--- src/rtl/mips_pkg.sv ---
// Shared types and constants for the MIPS program-counter stage.
package mips_pkg;

    typedef enum logic [1:0] {
        RUN    = 2'd0,
        HALTED = 2'd1,
        FAULT  = 2'd2
    } pc_state_t;

    typedef enum logic [1:0] {
        SEL_SEQ = 2'd0,
        SEL_BR  = 2'd1,
        SEL_J   = 2'd2,
        SEL_JR  = 2'd3
    } pc_sel_t;

    localparam logic [31:0] PC_STEP = 32'd4;

endpackage

--- src/rtl/pc_next_logic.sv ---
// Next-PC candidate generation and select for the PC stage.
// Latency: purely combinational, zero cycles.
// Backpressure: none; the consumer decides whether the result is committed.
module pc_next_logic
    import mips_pkg::*;
(
    input  logic [31:0] pc,
    input  logic        branch_eq,
    input  logic        branch_ne,
    input  logic        zero,
    input  logic        jump,
    input  logic        jump_reg,
    input  logic [31:0] imm_ext,
    input  logic [25:0] jtarget,
    input  logic [31:0] rs_data,
    output logic [31:0] pc_plus4,
    output logic [31:0] branch_target,
    output logic [31:0] next_pc
);

    logic        taken;
    logic [31:0] jump_addr;
    pc_sel_t     sel;

    assign pc_plus4      = pc + PC_STEP;
    // Word offset; the top two immediate bits fall off the 32-bit sum anyway.
    assign branch_target = pc_plus4 + (imm_ext << 2);
    assign jump_addr     = {pc_plus4[31:28], jtarget, 2'b00};
    assign taken         = (branch_eq & zero) | (branch_ne & ~zero);

    always_comb begin
        sel = SEL_SEQ;
        if (jump_reg) begin
            sel = SEL_JR;
        end else if (jump) begin
            sel = SEL_J;
        end else if (taken) begin
            sel = SEL_BR;
        end
    end

    always_comb begin
        next_pc = pc_plus4;
        case (sel)
            SEL_BR:  next_pc = branch_target;
            SEL_J:   next_pc = jump_addr;
            SEL_JR:  next_pc = rs_data;
            default: next_pc = pc_plus4;
        endcase
    end

endmodule

--- src/rtl/pc_unit.sv ---
// PC register, run/halt/fault FSM and retired-instruction counter.
// Latency: one edge per committed instruction; next PC visible after that edge.
// Backpressure: imem_ready=0 or en=0 stalls pc and counter; HALTED/FAULT hold until reset.
module pc_unit
    import mips_pkg::*;
#(
    parameter logic [31:0] RESET_PC = 32'h0000_0000,
    parameter int          CNT_W    = 32
) (
    input  logic             clk,
    input  logic             rst_n,
    input  logic             en,
    input  logic             imem_ready,
    input  logic             branch_eq,
    input  logic             branch_ne,
    input  logic             zero,
    input  logic             jump,
    input  logic             jump_reg,
    input  logic [31:0]      imm_ext,
    input  logic [25:0]      jtarget,
    input  logic [31:0]      rs_data,
    input  logic             halt,
    output logic [31:0]      pc,
    output logic [31:0]      pc_plus4,
    output logic [31:0]      branch_target,
    output logic             retire,
    output logic             halted,
    output logic             misaligned,
    output logic [CNT_W-1:0] retire_count
);

    pc_state_t        state_q;
    pc_state_t        state_d;
    logic [31:0]      next_pc;
    logic [31:0]      pc_d;
    logic [CNT_W-1:0] cnt_d;

    pc_next_logic u_next (
        .pc            (pc),
        .branch_eq     (branch_eq),
        .branch_ne     (branch_ne),
        .zero          (zero),
        .jump          (jump),
        .jump_reg      (jump_reg),
        .imm_ext       (imm_ext),
        .jtarget       (jtarget),
        .rs_data       (rs_data),
        .pc_plus4      (pc_plus4),
        .branch_target (branch_target),
        .next_pc       (next_pc)
    );

    assign retire     = (state_q == RUN) & en & imem_ready;
    assign halted     = (state_q == HALTED);
    assign misaligned = (state_q == FAULT);

    always_ff @(posedge clk or negedge rst_n) begin
        if (!rst_n) begin
            state_q <= RUN;
        end else begin
            state_q <= state_d;
        end
    end

    // Halt and fault both still count the offending instruction as retired.
    always_comb begin
        state_d = state_q;
        pc_d    = pc;
        cnt_d   = retire_count;
        if (retire) begin
            cnt_d = retire_count + CNT_W'(1);
            if (halt) begin
                state_d = HALTED;
            end else if (next_pc[1:0] != 2'b00) begin
                state_d = FAULT;
            end else begin
                pc_d = next_pc;
            end
        end
    end

    always_ff @(posedge clk or negedge rst_n) begin
        if (!rst_n) begin
            pc           <= RESET_PC;
            retire_count <= '0;
        end else begin
            pc           <= pc_d;
            retire_count <= cnt_d;
        end
    end

endmodule

--- config.mk ---
export PLATFORM = asap7
export DESIGN_NAME = pc_unit
export DESIGN_NICKNAME = d
export VERILOG_FILES = /design/src/rtl/mips_pkg.sv /design/src/rtl/pc_next_logic.sv /design/src/rtl/pc_unit.sv
export SDC_FILE = /design/constraint.sdc
export NUM_CORES = 1
export LEC_CHECK = 0
export ABC_AREA = 1
export BUFFER_PORTS_ARGS = -buffer_cell BUFx4_ASAP7_75t_R
export CORE_ASPECT_RATIO = 0.75
export CORE_MARGIN = 1.5
export CORE_UTILIZATION = 52
export CORNER = TC
export CTS_BUF_LIST = BUFx16f_ASAP7_75t_R
export DETAILED_ROUTE_END_ITERATION = 10
export GPL_ROUTABILITY_DRIVEN = 0
export PLACE_DENSITY_LB_ADDON = 0.1
export SLEW_MARGIN = 40
export SYNTH_ARGS = -nofsm -noshare
export SYNTH_HDL_FRONTEND = slang
export SYNTH_SLANG_ARGS = --single-unit
--- constraint.sdc ---
# times in ps, capacitances in fF
create_clock -name clk -period 865 [get_ports clk]
set_clock_uncertainty 15 [all_clocks]
set_input_delay 0 -clock clk [delete_from_list [all_inputs] [get_ports clk]]
set_output_delay 0 -clock clk [all_outputs]
set_load 1 [all_outputs]
======== Word level (Yosys, flattened, before mapping) ========
Cells that the tools add are included.
Widths: inputs -> output; s select.
operators by class
  add/subtract/negate cells ............... 3
  reductions and logical operators ........ 5
  muxes and demuxes ....................... 6
  bitwise operators ....................... 8
  equality and inequality tests ........... 5
operator list
  cell                   number
  $pmux 32 s3            1
  $add 32x1->32 const B  1
  $add 32x3->32 const B  1
  $add 32x32->32         1
  $mux 2                 4
  $eq 2x2->1 const B     3
  $and 1x1->1            4
  $eq 2x1->1 const B     2
  $reduce_bool 2->1      2
  $not 1->1              3
  $reduce_and 3->1       1
  $logic_not 2->1        1
  $reduce_and 2->1       1
  $mux 1                 1
  $or 1x1->1             1
word-level totals
  word-level logic and storage cells ...... 30
  bits in registers ....................... 66
  output and inout port bits .............. 131
  input port bits ......................... 100

======== Depth between registers and ports, before layout ========
Gate-level depths: netlist of run 1.
  depth in word-level cells ............... 11
  mapped depth ............................ 19
  mapped depth without buffers ............ 18

======== Hierarchy ========
A second synthesis of run 1 with hierarchy kept.
second synthesis, totals
  cell total of the unflattened synthesis .. 1163
  area total of the unflattened synthesis .. 133.494 um^2
modules (own cells, without submodules)
  module         sequential area each (um^2)  times used  area an instance (um^2)  cells an instance
  pc_next_logic  0.000                        1           80.394                   792
  pc_unit        25.019                       1           53.100                   371

======== Worst setup path after synthesis of run 1 ========
No wires, ideal clock.
  path kind ............................... reg-to-reg
  start ................................... register pc[2]
  end ..................................... register pc[28]
  slack ................................... 387.6 ps
  clock period less this slack ............ 477.4 ps
  cell stages (with the launch flop) ...... 19
  buffers on the path ..................... 1
  required time ........................... 825.8 ps
  arrival ................................. 438.1 ps
  cell sequence ........................... DFFASRHQNx1 BUFx6f NOR2x2 NAND2x2 NOR2x2 NAND2x2 NOR2x2 NAND2x1 INVx1 OAI21x1 NAND2x1 NOR2x1 NAND2x2 NOR2x1 AND2x2 NOR2x1 AOI21x1 OAI21x1 AOI21x1
on the way
  cells in the longest elaborated chain, start to end .. 3
RTL lines
  what                    RTL line             source
  from (decl)             pc_unit.sv:23        output logic [31:0] pc,
  from (signal assigned)  pc_unit.sv:87        pc <= pc_d;
  $add 32x3->32 *         pc_next_logic.sv:25  assign pc_plus4 = pc + PC_STEP;
  $add 32x32->32          pc_next_logic.sv:27  assign branch_target = pc_plus4 + (imm_ext << 2);
  $pmux 32 s3 *           pc_next_logic.sv:44  case (sel)
Every way passes the cells marked *; elsewhere a longest branch is shown, timed or not.
A chain may end at the register's enable or synchronous reset.

======== Final worst setup path of run 1 ========
  start ................................... register pc[2]
  end ..................................... output port branch_target[27]
on the way
  cells in the longest elaborated chain, start to end .. 2
RTL lines
  what            RTL line             source
  $add 32x3->32   pc_next_logic.sv:25
  $add 32x32->32  pc_next_logic.sv:27
  to (decl)       pc_unit.sv:25        output logic [31:0] branch_target,
No other way between the ends.

==> results of run 1 <==
-- synth_stat cells, drive strengths merged --
cell,number
AO22,6
NAND3,25
AND3,28
AO31,2
AOI221,4
OR3,3
OR4,1
XOR2,71
AO21,32
AND5,3
MAJ,2
FA,1
OA211,11
AO221,9
NAND2,164
AND2,19
OR2,11
BUF,31
AOI22,24
OA21,8
AND4,5
AOI21,88
XNOR2,10
NOR2,162
NOR3,14
OA22,6
OAI21,78
TIEHI,1
AO32,1
INV,195
DFFASRHQN,66
-- worst paths after layout --
kind	start	end	cells past startpoint
worst max-delay path	pc[2]	branch_target[27]	17
worst min-delay path	jtarget[5]	pc[7]	4
worst max register to register	pc[2]	pc[27]	17
worst min register to register	retire_count[26]	retire_count[26]	1
max in group asynchronous	rst_n	pc[15]	5
min in group asynchronous	rst_n	retire_count[15]	5
-- cells in the final DEF, fill, tap and decap left out, drive strengths merged, types with 25 or more instances in the layout --
master,count
NAND2,164
AO21,32
INV,201
OAI21,78
AND3,28
AOI21,88
TIEHI,66
XOR2,71
NOR2,162
DFFASRHQN,66
BUF,299
NAND3,25
-- metal layers --
metal | global-route usage (%) | wire length [um] | vias up
M1 | - | - | 4060
M6 | 0 | 0 | 0
M2 | 28.7 | 1290 | 5624
M5 | 2.83 | 154 | 0
M4 | 4.78 | 478 | 146
M3 | 22.3 | 1480 | 786
M7 | 0 | 0 | -
-- area by class of cell --
cell class / instances / area [um2] / area share (%)
clock inverters: 7 / 0.860 / 0.540
multi-input cells: 788 / 88.0 / 55.2
tie cells: 66 / 2.89 / 1.81
inverters: 195 / 8.63 / 5.42
well taps: 98 / 2.86 / 1.79
clock buffers: 9 / 2.89 / 1.81
flip-flops and latches: 66 / 25.0 / 15.7
repair buffers: 290 / 28.2 / 17.7
-- metrics by stage --
| stage | area [um2] | util, % | setup WS, ps | hold WS [ps] |
|---|---|---|---|---|
| 2_1_floorplan | 127 | - | 388 | -36.2 |
| 3_3_place_gp | 151 | 64.0 | 324 | 17.6 |
| 3_5_place_dp | 151 | 64.3 | 314 | 18.5 |
| 4_1_cts | 159 | 67.6 | 269 | 2.04 |
| 5_1_grt | 159 | 67.6 | 247 | 3.22 |
| 6_report | 159 | 67.6 | 268 | 4.45 |
-- registers in the layout, indices dropped and copies added, names as in the netlist --
signal and flops:
retire_count 32, state_q 2, pc 32
-- cell families (layout without fill, tap and decap cells) --
family,Yosys count,after routing,share of synthesized area (%)
simple gates,435,435,34.2
compound gates,269,269,25.9
buf+inv,226,501,8.93
xor+xnor,81,81,10.5
flops,66,66,20.2
fa+ha+maj,3,3,0.376
other cells,1,66,0.0352
-- power groups by stage --
stage / Sequential, mW / Clock (mW) / Combinational [mW]
global placement: 0.170 / 0 / 0.866
floorplan: 0.154 / 0 / 0.621
finish: 0.170 / 0.124 / 0.874
CTS: 0.169 / 0.124 / 0.878
global route: 0.172 / 0.128 / 0.916
detailed placement: 0.170 / 0 / 0.871
-- worst register-to-register path: stages, from the launching register on --
cell and delay (ps):
DFFASRHQNx1 86, NOR2x2 40, NAND2x2 37, NOR2x2 29, NAND2x1 35, INVx1 23
NAND2x1 23, NAND2x1 25, XOR2x2 42, NAND2x1 29, INVx1 15, NAND2x1 25
NOR2x1 21, NAND2x1 19, NAND2x1 14, NOR3x1 16, OAI21x1 18, AOI21x1 19
==> flow_summary_export.csv, run 1 <==
group,metric,value,unit
logic_synthesis,synth_seq_cells,66,
pwr,p_sw_share,48.5,%
grt,grt_max_degree,67,
sta,finalCriticalPeriod,597,ps
die,die_width,20.8,um
die,dieArea,341,um2
worst_setup_path,cp_slowest_cell,"DFFASRHQNx1",
clock_tree,cts.sinks,66,
sta,hold_viol,0,
logic_synthesis,synthCells,1081,
worst_setup_path,cp_cell_sequence,"NOR2x2 -> NAND2x2 -> NOR2x2 -> NAND2x1 -> INVx1 -> NAND2x1 -> NAND2x1 -> XOR2x2 -> NAND2x1 -> INVx1 -> NAND2x1 -> NOR2x1 -> NAND2x1 -> AND2x2 -> AOI21x1 -> OR2x2 -> BUFx4",
worst_setup_path,reg2reg_setup_slack,312,ps
worst_setup_path,cp_max_fo,7,
placed_design,place_inst,1448,
pwr,p_int,0.601,mW
layout,areaGrowthSynthToFinish,28.3,%
clock_tree,htree_levels,3,
logic_synthesis,postSynthAreaPerCell,0.115,um2
layout,stdcell_count,1519,
logic_synthesis,netlist_area,124,um2
layout,drive_gt1_share,33.5,%
worst_setup_path,crit_type,"register to primary output",
sta,fin_tns_setup,0,ps
worst_setup_path,slowest_delay,86,ps
detailed_routing,firstDrtPassIters,4,
logic_synthesis,yosysTopAreaCell,"DFFASRHQNx1",
placed_design,io_buffers,228,
worst_hold_path,min_path_type,"input port to register",
pwr,worst_ir_drop_vdd,2.00,mV
detailed_routing,vias,10600,
sta,slew_viol_final,0,
clock_tree,cts_buffers,9,
layout,num-fill-cells,1346,
pwr,seq_power_share,14.5,%
logic_synthesis,yosys_warnings,1,
detailed_routing,post_drt_wl_per_cell,2.24,um
die,io_pins,231,
logic_synthesis,ys_types,36,
sta,fmax,1670,MHz
pwr,p_total,1.17,mW
detailed_routing,route.detailed.drc,0,
pwr,power_density,7320,nW/um2
sta,setup_viol,0,
worst_setup_path,critPathTopFamily,"simple AND/OR/NAND/NOR gates",
die,num_rows,49,
grt,grt_usage,12.0,%
job,drv_cap,0,
clock_tree,clockBufferDepth,2,
sta,min_period_over_period,69.0,%
grt,gr-total-overflow,0,
pwr,p_leak,126,nW
placed_design,hpwl,2920,um
pwr,p_comb_share,74.9,%
clock_tree,cts_hold_buf,55,
detailed_routing,final_antenna_net_count,0,
detailed_routing,viasPerCell,6.99,
pwr,clkPwrFrac,10.6,%
detailed_routing,drt-total-wl,3400,um
sta,rsz0062_at_grt,"false",
logic_synthesis,synth.area.top_cells,"DFFASRHQNx1 (20%), NOR2x1 (11%), NAND2x1 (11%), XOR2x2 (9.2%), AOI21x1 (8.3%)",
worst_setup_path,cp.required,850,ps
worst_setup_path,end_kind,"primary output",
layout,nets,1517,
worst_setup_path,worst_setup_path_start_kind,"register",
sta,relSlewSlack,46.4,%
grt,grt_first_pass_wirelength,5150,um
die,fp.coreArea,236,um2
logic_synthesis,synth_top_area_share,20.2,%
pwr,power.switching,0.566,mW
detailed_routing,drtIter0Drc,147,
die,die_y,16.4,um
clock_tree,clock_latency,49,ps
status,status,"completed",
clock_tree,clk_pin_slew,11,ps
die,start_util,52.7,%
worst_setup_path,crit_arrival,582,ps
sta,tightestPinTransition,171,ps
layout,num_antenna_cells,0,
clock_tree,cts_tree,"done",
grt,grt_pass1_vias,9817,
worst_setup_path,path_buf_inv,3,
clock_tree,root_buffer,"BUFx16f",
logic_synthesis,ys_seq_area_share,20.2,%
worst_setup_path,crit_top_cell,"NAND2x1",
clock_tree,postCtsSetupBuffers,0,
Note: power is estimated with default switching activity, not from simulation.
==> run 2: changes to the inputs <==
Settings changed: CORE_UTILIZATION 52 to 51.
Clock period 865 ps to 489 ps, I/O delays scaled along.
==> flow_summary_export.csv, run 2 (same netlist as run 1, synthesis figures left out) <==
group,metric,value,unit
layout,areaGrowthSynthToFinish,43.3,%
worst_hold_path,hold_end,"pc[21]",
layout,stdcell_area,178,um2
die,die_width,21.0,um
sta,fin_tns_setup,-229,ps
clock_tree,cts_buffers,9,
sta,slew_viol_final,0,
detailed_routing,drt-total-wl,3700,um
worst_setup_path,cp_max_fo,3,
worst_setup_path,crit_arrival,495,ps
pwr,p_sw_share,46.4,%
worst_setup_path,cp.required,474,ps
grt,grt_usage,12.9,%
clock_tree,clockBufferDepth,2,
worst_setup_path,worst_setup_path_start_kind,"register",
pwr,p_total,2.43,mW
status,violations,"setup timing",
placed_design,hpwl,3080,um
layout,mostFrequentLayoutCell,"BUFx4",
worst_setup_path,crit_type,"register to primary output",
layout,nets,1666,
status,status,"finished with violations",
detailed_routing,vias,11500,
pwr,p_leak,155,nW
die,num_rows,49,
sta,fin_ws,-20.8,ps
pwr,seq_power_share,11.4,%
pwr,clkPwrFrac,9.2,%
die,start_util,52.2,%
sta,fmax,1960,MHz
layout,reg_top3,"pc: 32 flops, retire_count: 32 flops, state_q: 2 flops",
sta,tightestPinTransition,156,ps
grt,grt_first_pass_wirelength,5580,um
detailed_routing,firstDrtPassIters,4,
sta,min_period_over_period,104,%
clock_tree,clock_latency,51,ps
clock_tree,root_buffer,"BUFx16f",
die,io_pins,231,
sta,hold_slack,1.86,ps
worst_setup_path,reg2reg_from,"pc[2]",
sta,relSlewSlack,51.2,%
layout,final_cell_mix,"BUFx4 (215), INVx1 (176), BUFx3 (140)",
worst_setup_path,worstReg2RegEnd,"pc[19]",
worst_hold_path,min_path_type,"input port to register",
clock_tree,cts_tree,"done",
grt,gr-total-overflow,0,
detailed_routing,route.detailed.drc,0,
placed_design,placed_cell_area,157,um2
placed_design,io_buffers,228,
worst_setup_path,reg2reg_setup_slack,-18,ps
sta,finalCriticalPeriod,510,ps
layout,drive_gt1_share,43.9,%
worst_setup_path,end_kind,"primary output",
grt,grt_pass1_vias,10600,
pwr,power.switching,1.13,mW
job,drv_cap,0,
worst_setup_path,reg2regPathDepth,17,
die,die_y,16.5,um
sta,setup_viol,20,
die,dieArea,347,um2
clock_tree,clk_pin_slew,11,ps
worst_hold_path,hold_depth,4,
pwr,power_density,13600,nW/um2
die,fp.coreArea,238,um2
detailed_routing,post_drt_wl_per_cell,2.22,um
layout,num_antenna_cells,0,
worst_hold_path,min_from,"rs_data[21]",
detailed_routing,final_antenna_net_count,0,
detailed_routing,drtIter0Drc,196,
clock_tree,htree_levels,3,
sta,hold_viol,0,
sta,rsz0062_at_grt,"true",
pwr,worst_ir_drop_vdd,4.25,mV
worst_setup_path,worstSetupStartpoint,"pc[12]",
pwr,p_comb_share,79.3,%
grt,grt_max_degree,67,
clock_tree,cts.sinks,66,
pwr,p_int,1.30,mW
detailed_routing,viasPerCell,6.88,
==> run 2: cell count changes in the layout (fill, tap and decap cells not counted), sizes merged <==
cell / previous run / this run
INV: 201 / 200
BUF: 299 / 448
CKINVDC: 1 / 2
==> run 2: routing by layer <==
metal,vias to the layer above,wire length (um),track usage (%)
M1,4352,-,-
M2,6105,1360,30.2
M3,854,1630,24.0
M4,163,530,5.61
M5,0,180,3.18
M6,0,0,0
M7,-,0,0
==> run 2: power groups by stage <==
stage / clock network [mW] / logic [mW] / registers, mW
floorplan: 0 / 1.10 / 0.273
global placement: 0 / 1.64 / 0.279
detailed placement: 0 / 1.65 / 0.279
CTS: 0.225 / 1.85 / 0.277
global route: 0.230 / 2.01 / 0.281
finish: 0.224 / 1.93 / 0.278
==> run 2: worst max-delay path by stage <==
stage	end	slack (ps)	depth (start not counted)
final	branch_target[27]	-21	16
after global routing	branch_target[29]	-36	19
after global placement	pc[21]	5	16
after CTS	branch_target[27]	-22	17
after floorplan	pc[28]	12	18
after detailed placement	pc[28]	-2	17
==> run 2: cell type report <==
class | count | area (um2)
tap | 98 | 2.86
fill | 1270 | 60.0
timing repair buffer | 439 | 42.6
inverter | 195 | 8.81
clock inverter | 7 | 1.17
multi-input combinational | 788 | 91.6
sequential | 66 | 25.0
clock buffer | 9 | 2.89
tie | 66 | 2.89
==> run 2: repair_timing <==
item / 4_1_cts / 5_1_grt
hold buffers: 53 / 0
setup buffers: 66 / 28
pin swaps: 97 / 72
endpoints found under the hold margin: 92 / 0
endpoints found under the setup margin: 17 / 28
==> run 2: through the flow <==
step | cells | utilization, % | setup slack (ps)
final | 1668 | 74.8 | -20.8
after global routing | 1668 | 74.8 | -36.0
after CTS | 1641 | 73.3 | -21.9
after detailed placement | 1506 | 65.8 | -1.59
after global placement | 1503 | 65.7 | 4.65
after floorplan | 1146 | - | 11.6
==> run 2: worst max-delay path, cell delays in order (launching register included) <==
cell,delay [ps]
DFFASRHQNx1,69
NOR2x2,27
NAND2x1,26
NOR2x1,21
NAND2x2,22
BUFx6f,22
XOR2x2,30
XOR2x2,45
NOR2x2,18
BUFx6f,20
NAND2x1,23
OAI21x1,20
NAND2x1,21
AND2x2,24
AOI21x1,12
OR2x2,26
BUFx6f,17
